==> src/rtl/bpuf_meas_pkg.sv <==
// rtl/bpuf_meas_pkg.sv - shared FSM encoding and default sizing for the RO pair measurement stage
package bpuf_meas_pkg;

  typedef enum logic [1:0] {
    ST_IDLE  = 2'd0,
    ST_ARM   = 2'd1,
    ST_COUNT = 2'd2,
    ST_EVAL  = 2'd3
  } meas_state_e;

  localparam int DEF_CNT_W  = 16;
  localparam int DEF_RESP_W = 8;
  localparam int DEF_THRESH = 4;

endpackage

==> src/rtl/meas_edge_cnt.sv <==
// rtl/meas_edge_cnt.sv - oscillator synchronizer, rising-edge detect and saturating edge counter
module meas_edge_cnt
  import bpuf_meas_pkg::*;
#(
  parameter int CNT_W = DEF_CNT_W
) (
  input  logic             i_clk,
  input  logic             i_rst_n,
  input  logic             i_osc,
  input  logic             i_clear,
  input  logic             i_enable,
  output logic [CNT_W-1:0] o_cnt,
  output logic             o_sat
);

  logic             r_sync1;
  logic             r_sync2;
  logic             r_prev;
  logic [CNT_W-1:0] r_cnt;
  logic             w_rise;
  logic             w_sat;

  // Synchronizer keeps running outside COUNT so no stale edge is seen when counting restarts
  always_ff @(posedge i_clk) begin
    if (!i_rst_n) begin
      r_sync1 <= 1'b0;
      r_sync2 <= 1'b0;
      r_prev  <= 1'b0;
    end else begin
      r_sync1 <= i_osc;
      r_sync2 <= r_sync1;
      r_prev  <= r_sync2;
    end
  end

  assign w_rise = r_sync2 & ~r_prev;
  assign w_sat  = &r_cnt;

  always_ff @(posedge i_clk) begin
    if (!i_rst_n) begin
      r_cnt <= '0;
    end else if (i_clear) begin
      r_cnt <= '0;
    end else if (i_enable && w_rise && !w_sat) begin
      r_cnt <= r_cnt + CNT_W'(1);
    end
  end

  assign o_cnt = r_cnt;
  assign o_sat = w_sat;

endmodule

==> src/rtl/meas_pair_eval.sv <==
// rtl/meas_pair_eval.sv - windowed RO pair compare, bit/stability packing and valid/ready word output
module meas_pair_eval
  import bpuf_meas_pkg::*;
#(
  parameter int CNT_W  = DEF_CNT_W,
  parameter int RESP_W = DEF_RESP_W,
  parameter int THRESH = DEF_THRESH
) (
  input  logic              I_clk,
  input  logic              I_rst_n,
  input  logic              I_meas_rst,
  input  logic              I_osc_a,
  input  logic              I_osc_b,
  input  logic              I_resp_ready,
  output logic [RESP_W-1:0] O_resp,
  output logic [RESP_W-1:0] O_resp_mask,
  output logic              O_resp_valid,
  output logic              O_overrun,
  output logic              O_busy
);

  localparam int              FILL_W    = (RESP_W > 1) ? $clog2(RESP_W) : 1;
  localparam logic [FILL_W-1:0] LP_LAST = FILL_W'(RESP_W - 1);
  localparam logic [CNT_W:0]  LP_THRESH = (CNT_W + 1)'(THRESH);

  meas_state_e r_state;
  meas_state_e w_state_nxt;
  logic        w_cnt_clear;
  logic        w_cnt_en;
  logic        w_eval;

  always_ff @(posedge I_clk) begin
    if (!I_rst_n) begin
      r_state <= ST_IDLE;
    end else begin
      r_state <= w_state_nxt;
    end
  end

  // Window level is used raw; control holds each phase for ~2^20 cycles
  always_comb begin
    w_state_nxt = r_state;
    w_cnt_clear = 1'b0;
    w_cnt_en    = 1'b0;
    w_eval      = 1'b0;
    case (r_state)
      ST_IDLE: begin
        if (I_meas_rst) w_state_nxt = ST_ARM;
      end
      ST_ARM: begin
        if (!I_meas_rst) begin
          w_state_nxt = ST_COUNT;
          w_cnt_clear = 1'b1;
        end
      end
      ST_COUNT: begin
        w_cnt_en = !I_meas_rst;
        if (I_meas_rst) w_state_nxt = ST_EVAL;
      end
      ST_EVAL: begin
        w_eval      = 1'b1;
        w_state_nxt = ST_ARM;
      end
      default: w_state_nxt = ST_IDLE;
    endcase
  end

  logic [CNT_W-1:0] w_cnt_a;
  logic [CNT_W-1:0] w_cnt_b;
  logic             w_sat_a;
  logic             w_sat_b;

  meas_edge_cnt #(.CNT_W(CNT_W)) u_cnt_a (
    .i_clk    (I_clk),
    .i_rst_n  (I_rst_n),
    .i_osc    (I_osc_a),
    .i_clear  (w_cnt_clear),
    .i_enable (w_cnt_en),
    .o_cnt    (w_cnt_a),
    .o_sat    (w_sat_a)
  );

  meas_edge_cnt #(.CNT_W(CNT_W)) u_cnt_b (
    .i_clk    (I_clk),
    .i_rst_n  (I_rst_n),
    .i_osc    (I_osc_b),
    .i_clear  (w_cnt_clear),
    .i_enable (w_cnt_en),
    .o_cnt    (w_cnt_b),
    .o_sat    (w_sat_b)
  );

  logic signed [CNT_W:0] w_diff;
  logic        [CNT_W:0] w_abs;
  logic                  w_bit;
  logic                  w_stable;

  // One extra bit keeps the difference exact for any pair of CNT_W counts
  assign w_diff   = $signed({1'b0, w_cnt_a}) - $signed({1'b0, w_cnt_b});
  assign w_abs    = w_diff[CNT_W] ? $unsigned(-w_diff) : $unsigned(w_diff);
  assign w_bit    = (w_cnt_a > w_cnt_b);
  assign w_stable = (w_abs >= LP_THRESH) && !w_sat_a && !w_sat_b;

  logic [FILL_W-1:0] r_fill;
  logic [RESP_W-1:0] r_bits;
  logic [RESP_W-1:0] r_mask;
  logic [RESP_W-1:0] w_word_bits;
  logic [RESP_W-1:0] w_word_mask;
  logic              w_last;
  logic              w_load;

  always_comb begin
    w_word_bits         = r_bits;
    w_word_mask         = r_mask;
    w_word_bits[r_fill] = w_bit;
    w_word_mask[r_fill] = w_stable;
  end

  assign w_last = (r_fill == LP_LAST);
  assign w_load = w_eval && w_last && (!O_resp_valid || I_resp_ready);

  always_ff @(posedge I_clk) begin
    if (!I_rst_n) begin
      r_fill <= '0;
      r_bits <= '0;
      r_mask <= '0;
    end else if (w_eval) begin
      if (w_last) begin
        r_fill <= '0;
        r_bits <= '0;
        r_mask <= '0;
      end else begin
        r_fill <= r_fill + FILL_W'(1);
        r_bits <= w_word_bits;
        r_mask <= w_word_mask;
      end
    end
  end

  logic [RESP_W-1:0] r_resp;
  logic [RESP_W-1:0] r_resp_mask;
  logic              r_valid;
  logic              r_overrun;

  // A completing word may replace the held one only in the cycle it is being accepted
  always_ff @(posedge I_clk) begin
    if (!I_rst_n) begin
      r_resp      <= '0;
      r_resp_mask <= '0;
      r_valid     <= 1'b0;
      r_overrun   <= 1'b0;
    end else begin
      if (w_load) begin
        r_resp      <= w_word_bits;
        r_resp_mask <= w_word_mask;
        r_valid     <= 1'b1;
      end else if (r_valid && I_resp_ready) begin
        r_valid <= 1'b0;
      end
      if (w_eval && w_last && !w_load) begin
        r_overrun <= 1'b1;
      end
    end
  end

  assign O_resp       = r_resp;
  assign O_resp_mask  = r_resp_mask;
  assign O_resp_valid = r_valid;
  assign O_overrun    = r_overrun;
  assign O_busy       = (r_state == ST_COUNT) || (r_state == ST_EVAL);

endmodule

==> config.mk <==
export PLATFORM = asap7
export DESIGN_NAME = meas_pair_eval
export DESIGN_NICKNAME = d
export VERILOG_FILES = /design/src/rtl/bpuf_meas_pkg.sv /design/src/rtl/meas_edge_cnt.sv /design/src/rtl/meas_pair_eval.sv
export SDC_FILE = /design/constraint.sdc
export NUM_CORES = 1
export LEC_CHECK = 0
export BUFFER_PORTS_ARGS = -buffer_cell BUFx2_ASAP7_75t_R
export CAP_MARGIN = 10
export CORE_ASPECT_RATIO = 1.1
export CORE_MARGIN = 1.2
export CORE_UTILIZATION = 29
export CORNER = BC
export DETAILED_ROUTE_END_ITERATION = 10
export GPL_ROUTABILITY_DRIVEN = 0
export PLACE_DENSITY_LB_ADDON = 0.1
export SYNTH_ARGS = -nofsm -noshare
export SYNTH_HDL_FRONTEND = slang
export SYNTH_SLANG_ARGS = --single-unit
==> constraint.sdc <==
# times in ps, capacitances in fF
create_clock -name I_clk -period 550 [get_ports I_clk]
set_input_delay 82.5 -clock I_clk [delete_from_list [all_inputs] [get_ports I_clk]]
set_output_delay 82.5 -clock I_clk [all_outputs]
set_load 2 [all_outputs]
* Word-level counts from Yosys, hierarchy flattened
Cells that the tools add are included.
** Word-level totals
- Bits in registers :: 77
- Bits of input ports :: 6
- Word-level logic and storage cells :: 79
** Cells by class
- Add/subtract/negate cells :: 5
- $lt $le $gt $ge :: 4
- Eq/ne operators :: 7
- Multiplexer cells :: 18
- Bitwise logic cells :: 5
- Reduce and logical (&&, ||, !) cells :: 24
** Operators by type and width (number)
- $add A16 B1 Y16 const B :: 2
- $reduce_and A16 Y1 :: 2
- $ge A17 B3 Y1 const B :: 1
- $mux W17 :: 1
- $neg A17 Y17 :: 1
- $sub A16 B16 Y17 :: 1
- $bwmux W8 :: 2
- $gt A16 B16 Y1 :: 1
- $mux W8 :: 2
- $logic_and A1 B1 Y1 :: 11
- $pmux W2 S4 :: 1
- $mux W1 :: 7
- $mux W2 :: 3
- $ne A2 B2 Y1 const B :: 3
- $logic_not A1 Y1 :: 5
- $eq A2 B2 Y1 const B :: 2
- $lt A3 B4 Y1 const B :: 1
- $add A3 B1 Y3 const B :: 1
- $demux W1 S3 :: 1
- $eq A3 B3 Y1 const B :: 1
- $ge A3 B1 Y1 const B :: 1
- $mux W3 :: 1
- $not A1 Y1 :: 3
- $reduce_and A3 Y1 :: 1
- other kinds (6) :: 8

* Longest topological paths before layout
Gate-level depths: netlist (run 1).
- Word-level depth :: 8
- Mapped depth :: 14
- Mapped depth without buffers :: 12

* Hierarchy
A second synthesis (run 1) with hierarchy kept.
** Unflattened totals
- Cells, all modules :: 633
- Area total of the unflattened synthesis :: 76.312 um2
** By module, submodules not included
- meas_pair_eval :: instances 1, cells an instance 373, area an instance 43.740 um2
- meas_edge_cnt :: instances 2, cells an instance 130, area an instance 16.286 um2

* Worst setup path before layout (run 1)
OpenSTA, ideal clock, no wires.
- Path type :: flip-flop to flip-flop
- From :: reg u_cnt_a.r_cnt[3], in the netlist u_cnt_a.o_cnt[3]
- To :: reg r_mask[3]
- Library setup time :: 15.4 ps
- Data arrival time :: 337.7 ps
- Required time :: 534.6 ps
- Path slack :: 196.9 ps
- Cell stages (with the launch flop) :: 14
- Path buffers :: 1
- Period minus slack after synthesis :: 353.1 ps
- Cells stage by stage :: DFFHQNx1 > XNOR2x1 > OA211x2 > OA31x2 > OR4x2 > NAND2x2 > XNOR2x2 > OR3x2 > OR3x1 > OA211x2 > AOI21x1 > AO221x1 > BUFx6f > AO32x1
** On the way
- Longest elaborated chain between the ends :: 8
** RTL lines
- from (decl) :: line meas_edge_cnt.sv:19 : logic [CNT_W-1:0] r_cnt;
- from (signal assigned) :: line meas_edge_cnt.sv:45 : r_cnt <= r_cnt + CNT_W'(1);
- $sub A16 B16 Y17 :: line meas_pair_eval.sv:99 : assign w_diff = $signed({1'b0, w_cnt_a}) - $signed({1'b0, w_cnt_b});
- $neg A17 Y17 :: line meas_pair_eval.sv:100 : assign w_abs = w_diff[CNT_W] ? $unsigned(-w_diff) : $unsigned(w_diff);
- $mux W17 :: line meas_pair_eval.sv:100
- $ge A17 B3 Y1 :: line meas_pair_eval.sv:102 : assign w_stable = (w_abs >= LP_THRESH) && !w_sat_a && !w_sat_b;
- $logic_and A1 B1 Y1 (*) (2 in series) :: line meas_pair_eval.sv:102
- $bwmux W8 (*) :: line meas_pair_eval.sv:116 : w_word_mask[r_fill] = w_stable;
- $mux W8 (*) :: line meas_pair_eval.sv:128 : if (w_last) begin
- to (signal assigned) :: line meas_pair_eval.sv:135 : r_mask <= w_word_mask;
- to (decl) :: line meas_pair_eval.sv:106 : logic [RESP_W-1:0] r_mask;
Every way passes the cells marked *; elsewhere a longest branch is shown, timed or not.
A chain may end at the register's enable or synchronous reset.

* Worst setup path in the final report (run 1)
- From :: reg u_cnt_b.r_cnt[3], in the netlist u_cnt_b.o_cnt[3]
- To :: reg r_mask[3]
** On the way
- Longest elaborated chain between the ends :: 8
** RTL lines (line)
- from (decl) :: meas_edge_cnt.sv:19
- from (signal assigned) :: meas_edge_cnt.sv:45
- $sub A16 B16 Y17 :: meas_pair_eval.sv:99
- $neg A17 Y17 :: meas_pair_eval.sv:100
- $mux W17 :: meas_pair_eval.sv:100
- $ge A17 B3 Y1 :: meas_pair_eval.sv:102
- $logic_and A1 B1 Y1 :: meas_pair_eval.sv:102
- $logic_and A1 B1 Y1 (*) :: meas_pair_eval.sv:102
- $bwmux W8 (*) :: meas_pair_eval.sv:116
- $mux W8 (*) :: meas_pair_eval.sv:128
Marks and branches as above.

==> flow_metrics.py, run 1 <==
metrics = {
    "critical_path": {
        "max_stage_delay_ps": 60,
        "critical_path_class": "flop to flop",
        "worst-path-buf-inv": 0,
        "r2r_cells": 12,
        "cp_max_fo": 9,
        "r2r-end": "r_mask[3]",
        "crit_chain": "XNOR2x1 > OA211x2 > OA31x2 > OR4x2 > NAND2x2 > XNOR2x2 > OR3x2 > OR3x1 > OA211x2 > AOI21x1 > AO221x1 > AO32x1",
        "worstPathArrival_ps": 424,
        "cpLargestDelayFamily": "compound AO/OA/AOI/OAI gates",
        "reg2reg_slack_ps": 167,
        "crit_path_start_kind": "flop",
        "reg2reg_from": "u_cnt_b.o_cnt[3]",
        "cp_slowest_cell": "DFFHQNx1",
        "end_kind": "flop",
        "cp_data_required_time_ps": 591,
        "cpMostUsedCell": "OA211x2",
    },
    "timing": {
        "setup_viol": 0,
        "skew_ps": 3.98,
        "layout_min_cycle_time_ps": 383,
        "relSlewSlack_pct": 63.5,
        "hold_viol": 0,
        "fmax_ghz": 2.61,
        "worst_slew_pin_slew_ps": 117,
        "fin_crit_sh_pct": 69.6,
        "drv_slew": 0,
        "rsz0062_at_grt": "no",
        "holdWs_ps": 33.9,
        "tns_ps": 0,
    },
    "clocking": {
        "clk_pin_slew_ps": 21,
        "cts_buffers": 9,
        "clock_latency_ps": 50,
        "cts.sinks": 75,
        "cts_setup_buffers": 0,
        "post_cts_resized": 0,
        "clockBufferDepth": 2,
        "cts.hold.buffers_added": 0,
        "cts_root_buf": "BUFx4",
        "htree_levels": 3,
        "cts_tree": "done",
    },
    "detailed_routing": {
        "via_per_inst": 6.94,
        "drt_iter0_drc": 74,
        "drt_pass1_iterations": 3,
        "routed-via-count": 4973,
        "totalWireLength_mm": 1.53,
        "wl_per_cell_um": 2.14,
        "drc_errors": 0,
        "postRouteAntennaNets": 0,
    },
    "run": {
        "maxCapViolations": 0,
    },
    "final_layout": {
        "num_antenna_cells": 0,
        "postLayoutCoreUtil_pct": 31.8,
        "fill_cells": 1153,
        "nets": 598,
        "area_growth_syn_to_layout_pct": 7.73,
        "layout-drive-gt1-share_pct": 32.8,
        "layout.cells.non_filler": 717,
    },
    "min_path": {
        "worstHoldStart": "u_cnt_b.r_sync1",
        "hold_path_class": "flop to flop",
        "hold_depth": 1,
        "min_delay_worst_endpoint": "u_cnt_b.r_sync2",
    },
    "floorplanning": {
        "die_y_um": 18.8,
        "rows": 60,
        "core-area_sq_um": 241,
        "io_pins": 25,
        "initial_core_util_pct": 29.6,
        "die-area_sq_um": 326,
        "die_w_um": 17.3,
    },
    "placement": {
        "port_buffers": 24,
        "dp_cells": 701,
        "place_hpwl_mm": 1.16,
    },
    "synthesis": {
        "syn_nets": 590,
        "yosys.area.top_type_share_pct": 30.8,
        "avgSynthCellArea_sq_um": 0.122,
        "synthesis.area_sq_um": 71.1,
        "ys_ff_latch": 75,
        "ys.flop_type": "DFFHQNx1",
        "ys_warn_count": 1,
        "synthArstFlopShare_pct": 0,
        "yosysTopAreaCell": "DFFHQNx1",
        "synthTopCellsByArea": "DFFHQNx1, AND3x1, XNOR2x2",
        "syn_inst": 584,
        "ys_seq_area_share_pct": 30.8,
        "synth_cell_types": 44,
    },
    "pwr": {
        "p_per_area_mw_per_mm2": 5250,
        "p_leak_nw": 52.8,
        "irDropWorstVdd_v": 0.00201,
    },
    "outcome": {
        "status": "complete, no violations",
    },
    "global_routing": {
        "track_usage_pct": 5.67,
        "grt_pass1_vias": 4698,
        "gr-total-overflow": 0,
        "grt_pass1_wl_mm": 2.38,
        "grt_start_max_net_pins": 48,
    },
}
==> metal layers <==
metal	up-vias	routed length (um)	track usage, %
M1	2012	-	-
M2	2779	645	12.6
M3	156	790	11.9
M4	26	70	1.47
M5	0	27	1.46
M6	0	0	0
M7	-	0	0
==> cells by family after synthesis <==
family | after synthesis | share of synthesized area [%]
AO/OA/AOI/OAI | 117 | 19.9
buffers and inverters | 100 | 7.67
AND/OR/NAND/NOR | 248 | 32.0
XOR/XNOR | 37 | 8.41
flip-flops | 75 | 30.8
adder cells (fa/ha/maj) | 7 | 1.29
==> synth_stat cells, types with 2 or more instances <==
library cell / instances
BUFx2: 22
AND4x1: 3
NAND2x2: 2
AOI211x1: 6
NAND2x1: 48
DFFHQNx1: 75
AND2x2: 38
AO32x1: 9
AO21x1: 23
OA31x2: 4
OR4x1: 14
AND3x1: 60
XOR2x2: 4
AOI21x1: 7
XNOR2x1: 2
BUFx6f: 3
OR3x1: 32
OA211x2: 24
AO22x1: 5
AOI22x1: 2
OR2x2: 24
NOR2x1: 15
AO221x1: 5
NAND3x1: 3
XNOR2x2: 30
INVx1: 72
OA21x2: 14
OR5x1: 2
OAI21x1: 14
MAJx2: 7
AND5x1: 2
==> flip-flops by register name (all words and copies together) (netlist names), 2 cells and up <==
signal and flops:
O_resp 8, O_resp_mask 8, r_bits 7, r_fill 3, r_mask 7, r_state 2, u_cnt_a.o_cnt 16, u_cnt_b.o_cnt 16
==> cells in the final DEF, fill, tap and decap left out, types with 4 or more instances in the layout <==
master    count
AND2x2       38
AND3x1       60
AO21x1       23
AO221x1       5
AO22x1        5
AO32x1        9
AOI211x1      6
AOI21x1       7
BUFx2        25
BUFx4         9
DFFHQNx1     75
INVx1        72
MAJx2         7
NAND2x1      48
NOR2x1       15
OA211x2      24
OA21x2       14
OA31x2        4
OAI21x1      14
OR2x2        24
OR3x1        32
OR4x1        14
XNOR2x2      30
XOR2x2        4
==> power by group <==
group          internal, mW  leakage, nW  total (mW)  switching [mW]
registers             0.205         12.4       0.206         0.00108
clock network        0.0957         1.98       0.183          0.0878
logic               0.00431         38.5      0.0128         0.00846
==> worst max-delay path by stage <==
stage | start | endpoint | slack (ps) | cells past startpoint
after floorplan | u_cnt_a.o_cnt[3] | r_mask[3] | 197 | 13
after global placement | u_cnt_a.o_cnt[2] | r_mask[3] | 172 | 12
after detailed placement | u_cnt_a.o_cnt[2] | r_mask[3] | 166 | 12
after CTS | u_cnt_a.o_cnt[2] | r_mask[3] | 169 | 12
after global routing | u_cnt_b.o_cnt[3] | r_mask[3] | 154 | 12
final | u_cnt_b.o_cnt[3] | r_mask[3] | 167 | 12
==> metrics by stage <==
step / setup slack, ps / area (sq um) / power (mW)
final: 167 / 76.6 / 0.402
after global routing: 154 / 76.6 / 0.412
after CTS: 169 / 76.6 / 0.405
after detailed placement: 166 / 74.1 / 0.227
after global placement: 172 / 74.1 / 0.227
after floorplan: 197 / 71.1 / 0.226
==> area by class of cell <==
cell class,instances,area [sq um],area share [%]
clock buffers,12,1.87,2.44
clock inverters,4,0.627,0.818
inverters,73,3.21,4.19
multi-input cells,409,43.8,57.2
flip-flops and latches,75,21.9,28.5
well taps,120,3.50,4.57
repair buffers,24,1.75,2.28
Note: power is estimated with default switching activity, not from simulation.
==> inputs of run 2 (changes only) <==
Settings changed: ABC_AREA from default to 1.
Clock period 550 ps to 370 ps, I/O delays scaled along.
==> run 2 against run 1 <==
Net effect:
- sequential share of layout area fell by 2.3 points
- register-to-register slack got worse by 150 ps
- final cell count increased by 14%
- final area is 8.7% higher
- synthesized area rose by 7.6%
- largest cell class unchanged
- non-clock buffer count grew 13
- combinational power rose by 79%
==> flow_metrics.py, run 2 <==
metrics = {
    "pwr": {
        "irDropWorstVdd_v": 0.00240,
        "p_leak_nw": 58.5,
        "p_per_area_mw_per_mm2": 7120,
    },
    "floorplanning": {
        "io_pins": 25,
        "initial_core_util_pct": 29.6,
        "rows": 62,
        "core-area_sq_um": 259,
        "die-area_sq_um": 348,
        "die_w_um": 17.9,
        "die_y_um": 19.4,
    },
    "detailed_routing": {
        "via_per_inst": 6.26,
        "routed-via-count": 5127,
        "postRouteAntennaNets": 0,
        "wl_per_cell_um": 1.88,
        "drt_iter0_drc": 101,
        "drc_errors": 0,
        "drt_pass1_iterations": 4,
        "totalWireLength_mm": 1.54,
    },
    "critical_path": {
        "cp_max_fo": 8,
        "worst-path-buf-inv": 1,
        "cp_data_required_time_ps": 408,
        "worstPathArrival_ps": 386,
        "crit_chain": "INVx1 > NAND2x1 > AOI21x1 > AOI21x1 > OAI21x1 > AOI21x1 > XOR2x2 > AO21x1 > NAND2x1 > NOR2x1 > NOR2x1 > NAND3x1 > OAI21x1 > AOI21x1 > NAND2x1 > AOI21x1",
        "cpMostUsedCell": "AOI21x1",
        "max_stage_delay_ps": 51,
        "end_kind": "flop",
        "critical_path_class": "flop to flop",
        "cpLargestDelayFamily": "compound AO/OA/AOI/OAI gates",
        "cp_slowest_cell": "DFFHQNx1",
        "crit_path_start_kind": "flop",
    },
    "final_layout": {
        "final_common_cell": "INVx1",
        "register_area_sq_um": 21.9,
        "multi_input_area_sq_um": 47.4,
        "num_antenna_cells": 0,
        "layout-drive-gt1-share_pct": 27.1,
        "area_growth_syn_to_layout_pct": 8.84,
        "fill_cells": 1296,
        "design_area_sq_um": 83.3,
        "layout_common_cells": "INVx1, NOR2x1, DFFHQNx1",
        "nets": 696,
    },
    "global_routing": {
        "gr-total-overflow": 0,
        "grt_pass1_vias": 5032,
        "track_usage_pct": 5.53,
        "grt_pass1_wl_mm": 2.48,
        "grt_start_max_net_pins": 33,
    },
    "clocking": {
        "cts_root_buf": "BUFx4",
        "cts_buffers": 9,
        "cts_tree": "done",
        "cts_setup_buffers": 0,
        "htree_levels": 3,
        "clock_latency_ps": 49,
        "clockBufferDepth": 2,
        "cts.sinks": 75,
        "clk_pin_slew_ps": 18,
    },
    "synthesis": {
        "yosys.area.top_type_share_pct": 28.6,
        "ys_warn_count": 1,
        "synthTopCellsByArea": "DFFHQNx1, NOR2x1, AOI21x1",
        "netlist_top_cells_count": "INVx1, NOR2x1, DFFHQNx1",
        "ys_seq_area_share_pct": 28.6,
        "ys.flop_type": "DFFHQNx1",
        "synth_most_common_cell": "INVx1",
        "syn_nets": 668,
        "synthesis.area_sq_um": 76.5,
        "synth_cell_types": 34,
        "avgSynthCellArea_sq_um": 0.116,
        "ys_ff_latch": 75,
        "yosysTopAreaCell": "DFFHQNx1",
        "synthArstFlopShare_pct": 0,
        "syn_inst": 662,
    },
    "timing": {
        "relSlewSlack_pct": 70.9,
        "tns_ps": 0,
        "fin_crit_sh_pct": 94.1,
        "fmax_ghz": 2.87,
        "rsz0062_at_grt": "no",
        "layout_min_cycle_time_ps": 348,
        "worst_slew_pin_slew_ps": 93.3,
        "skew_ps": 3.54,
        "hold_viol": 0,
        "fin_ws_ps": 21.9,
        "setup_viol": 0,
        "drv_slew": 0,
    },
    "placement": {
        "pre_cts_ws_ps": 17.1,
        "port_buffers": 24,
        "placement.cell_area_sq_um": 81.1,
        "place_hpwl_mm": 1.24,
    },
    "run": {
        "maxCapViolations": 0,
    },
    "min_path": {
        "hold_path_class": "primary input to flop",
    },
    "outcome": {
        "status": "complete, no violations",
    },
}
==> run 2: cell types whose count changed after synthesis, moves of 20 or more <==
cell,previous run,this run
OA211x2,24,1
OR2x2,24,4
INVx1,72,106
NOR2x1,15,83
XNOR2x2,30,10
OR3x1,32,0
AND3x1,60,40
OA21x2,14,49
AOI21x1,7,53
==> run 2: final cells by class <==
cell class,instances,area share [%]
inverter,116,6.30
timing repair buffer,37,3.47
clock inverter,3,0.333
clock buffer,13,2.33
multi-input combinational,451,57.0
tap,124,4.34
sequential,75,26.3
==> run 2: kinds of logic after synthesis <==
family	count (synthesis)	share of synthesized area [%]
and+or+nand+nor	243	29.7
adders and majority gates	1	0.171
buffers and inverters	136	9.43
xor gates and xnor gates	34	7.16
AOI/OAI and AO/OA	173	24.9
DFF	75	28.6
==> run 2: power breakdown <==
part | leakage [nW] | switching (mW) | internal (mW)
Sequential | 12.4 | 0.00118 | 0.305
Clock | 1.90 | 0.122 | 0.142
Combinational | 44.2 | 0.0149 | 0.00795
==> run 2: repair_timing <==
item	in CTS	in global routing
hold buffers	0	0
setup endpoints to repair	0	7
resized for setup	0	1
==> run 2: path summary, 6_finish.rpt <==
| kind | from | endpoint | slack, ps | cells past startpoint |
|---|---|---|---|---|
| worst max-delay path | u_cnt_a.o_cnt[5] | r_mask[2] | 22 | 16 |
| worst min-delay path | I_osc_b | u_cnt_b.r_sync1 | 16 | 2 |
| worst max register to register | u_cnt_a.o_cnt[5] | r_mask[2] | 22 | 16 |
| worst min register to register | u_cnt_b.r_sync1 | u_cnt_b.r_sync2 | 33 | 1 |
==> run 2: metal layers <==
| layer | wire length (um) | share of wire, % | vias up | GRT usage, % |
|---|---|---|---|---|
| M7 | 0 | 0 | - | 0 |
| M2 | 625 | 41 | 2828 | 11.7 |
| M5 | 31 | 2.0 | 0 | 1.68 |
| M4 | 55 | 3.6 | 23 | 1.11 |
| M6 | 0 | 0 | 0 | 0 |
| M3 | 829 | 54 | 117 | 12.1 |
| M1 | - | - | 2159 | - |
==> run 2: through the flow <==
stage	utilization, %	std cells	total power, mW	hold WS [ps]
after detailed placement	31.4	803	0.342	33.2
after global routing	32.2	819	0.606	13.4
after floorplan	-	662	0.337	32.7
after global placement	31.4	803	0.341	33.2
after CTS	32.2	819	0.597	14.5
final	32.2	819	0.593	16.4
==> inputs of run 3 (changes only) <==
==> constraint.sdc (replaced) <==
# times in ps, capacitances in fF
create_clock -name I_clk -period 370 [get_ports I_clk]
set_input_delay 74 -clock I_clk [delete_from_list [all_inputs] [get_ports I_clk]]
set_output_delay 74 -clock I_clk [all_outputs]
set_load 2 [all_outputs]
==> run 3 against run 2 <==
Net effect:
- clock skew is 0.055 ps higher
- power is 0.10% lower
- sequential cell count stayed put
- worst setup slack better by 3.0 ps
- final area is 0.26% higher
- critical path depth is 1 higher
- global-route usage is 0.077 points lower
- clock power hardly changed
- non-clock buffer count is 2 higher
- register-to-register slack better by 3 ps
- routed wire length is 1.7% lower
- largest cell class unchanged
==> flow_metrics.py, run 3 (synthesis gave the netlist of run 2 again) <==
metrics = {
    "outcome": {
        "status": "complete, no violations",
    },
    "critical_path": {
        "worstSetupStartpoint": "u_cnt_a.o_cnt[5]",
        "cp_max_fo": 8,
        "crit_path_start_kind": "flop",
        "cp_data_required_time_ps": 408,
        "r2r-end": "r_mask[2]",
        "end_kind": "flop",
        "cpMostUsedCell": "AOI21x1",
        "crit_chain": "INVx1 > NAND2x1 > AOI21x1 > AOI21x1 > OAI21x1 > AOI21x1 > XOR2x2 > AO21x1 > NAND2x1 > NOR2x1 > NOR2x1 > NAND3x1 > OAI21x1 > BUFx6f > AOI21x1 > NAND2x1 > AOI21x1",
        "reg2reg_slack_ps": 25,
        "critical_path_class": "flop to flop",
        "r2r_cells": 17,
        "crit_path_end": "r_mask[2]",
        "max_stage_delay_ps": 52,
        "cp_slowest_cell": "DFFHQNx1",
        "reg2reg_from": "u_cnt_a.o_cnt[5]",
        "worstPathArrival_ps": 383,
    },
    "detailed_routing": {
        "drt_pass1_iterations": 3,
        "routed-via-count": 5005,
        "totalWireLength_mm": 1.52,
        "drc_errors": 0,
        "via_per_inst": 6.10,
        "postRouteAntennaNets": 0,
        "drt_iter0_drc": 65,
        "wl_per_cell_um": 1.85,
    },
    "final_layout": {
        "layout_common_cells": "INVx1, NOR2x1, DFFHQNx1",
        "num_antenna_cells": 0,
        "area_growth_syn_to_layout_pct": 9.13,
        "postLayoutCoreUtil_pct": 32.3,
        "final_common_cell": "INVx1",
        "layout-drive-gt1-share_pct": 27.1,
        "layout.cells.non_filler": 821,
        "nets": 698,
    },
    "clocking": {
        "clockBufferDepth": 2,
        "cts_buffers": 9,
        "clk_pin_slew_ps": 19,
        "cts.hold.buffers_added": 0,
        "cts_root_buf": "BUFx4",
        "cts.sinks": 75,
        "cts_tree": "done",
        "clock_latency_ps": 49,
        "htree_levels": 3,
    },
    "global_routing": {
        "track_usage_pct": 5.45,
        "grt_pass1_vias": 4950,
        "grt_start_max_net_pins": 32,
        "gr-total-overflow": 0,
        "grt_pass1_wl_mm": 2.45,
    },
    "pwr": {
        "p_per_area_mw_per_mm2": 7100,
        "irDropWorstVdd_v": 0.00237,
        "p_leak_nw": 58.8,
    },
    "timing": {
        "skew_ps": 3.60,
        "drv_slew": 0,
        "tns_ps": 0,
        "setup_viol": 0,
        "fin_crit_sh_pct": 93.3,
        "layout_min_cycle_time_ps": 345,
        "worst_slew_pin_slew_ps": 95.3,
        "rsz0062_at_grt": "no",
        "hold_viol": 0,
        "fmax_ghz": 2.90,
        "relSlewSlack_pct": 70.2,
    },
    "min_path": {
        "hold_path_class": "flop to flop",
    },
    "floorplanning": {
        "rows": 62,
        "die-area_sq_um": 348,
        "die_w_um": 17.9,
        "die_y_um": 19.4,
        "initial_core_util_pct": 29.6,
        "io_pins": 25,
        "core-area_sq_um": 259,
    },
    "placement": {
        "port_buffers": 24,
        "place_hpwl_mm": 1.25,
        "dp_cells": 803,
    },
    "run": {
        "maxCapViolations": 0,
    },
}
==> run 3: changes by cell type in the layout (fill, tap and decap cells not counted) <==
cell	before	now
DFFHQNx2	1	0
BUFx3	13	14
BUFx6f	0	1
DFFHQNx1	74	75
==> run 3: metal layers <==
metal	wire length [um]	share of wire, %	vias up	track usage [%]
M6	0	0	0	0
M5	21	1.4	2	1.19
M1	-	-	2164	-
M3	816	54	102	12.1
M4	51	3.4	22	1.16
M2	625	41	2715	11.7
M7	0	0	-	0
==> run 3: final cells by class <==
class	instances	area [sq um]
fill	1298	175
multi-input combinational	451	47.4
sequential	75	21.9
inverter	116	5.25
tap	124	3.62
timing repair buffer	39	3.12
clock buffer	13	1.94
clock inverter	3	0.277
==> run 3: what timing repair did <==
| action | CTS | global route |
|---|---|---|
| gates resized for setup | 0 | 0 |
| setup buffers | 0 | 2 |
| endpoints found under the setup margin | 0 | 10 |
==> run 3: how the worst min path moves through the flow <==
stage,cells past startpoint,slack [ps],to,startpoint
final,1,33,u_cnt_b.r_sync2,u_cnt_b.r_sync1
after global routing,2,33,u_cnt_b.r_sync1,I_osc_b
after floorplan,1,33,u_cnt_a.r_sync2,u_cnt_a.r_sync1
after global placement,1,33,u_cnt_b.r_sync2,u_cnt_b.r_sync1
after CTS,2,33,u_cnt_b.r_sync1,I_osc_b
after detailed placement,1,33,u_cnt_b.r_sync2,u_cnt_b.r_sync1
==> run 3: worst max-delay path, delay by kind of cell (launching register included) <==
kind	cells	cell delay, ps
buf+inv	2	41
xor+xnor	1	32
compound gates	8	131
flops	1	52
simple gates	6	73
==> run 3: metrics by stage <==
stage | power [mW] | setup WS [ps] | instance area, sq um | hold WS [ps]
2_1_floorplan | 0.337 | 53.6 | 76.5 | 32.7
3_3_place_gp | 0.342 | 16.2 | 81.1 | 33.3
3_5_place_dp | 0.342 | 14.5 | 81.1 | 33.4
4_1_cts | 0.595 | 14.3 | 83.3 | 33.5
5_1_grt | 0.606 | 4.29 | 83.5 | 32.5
6_report | 0.593 | 25.0 | 83.5 | 33.3
==> run 3: where the power goes <==
| group | internal [mW] | switching (mW) | leakage [nW] |
|---|---|---|---|
| combinational | 0.00900 | 0.0151 | 44.6 |
| sequential | 0.305 | 0.00120 | 12.4 |
| clock | 0.142 | 0.120 | 1.90 |
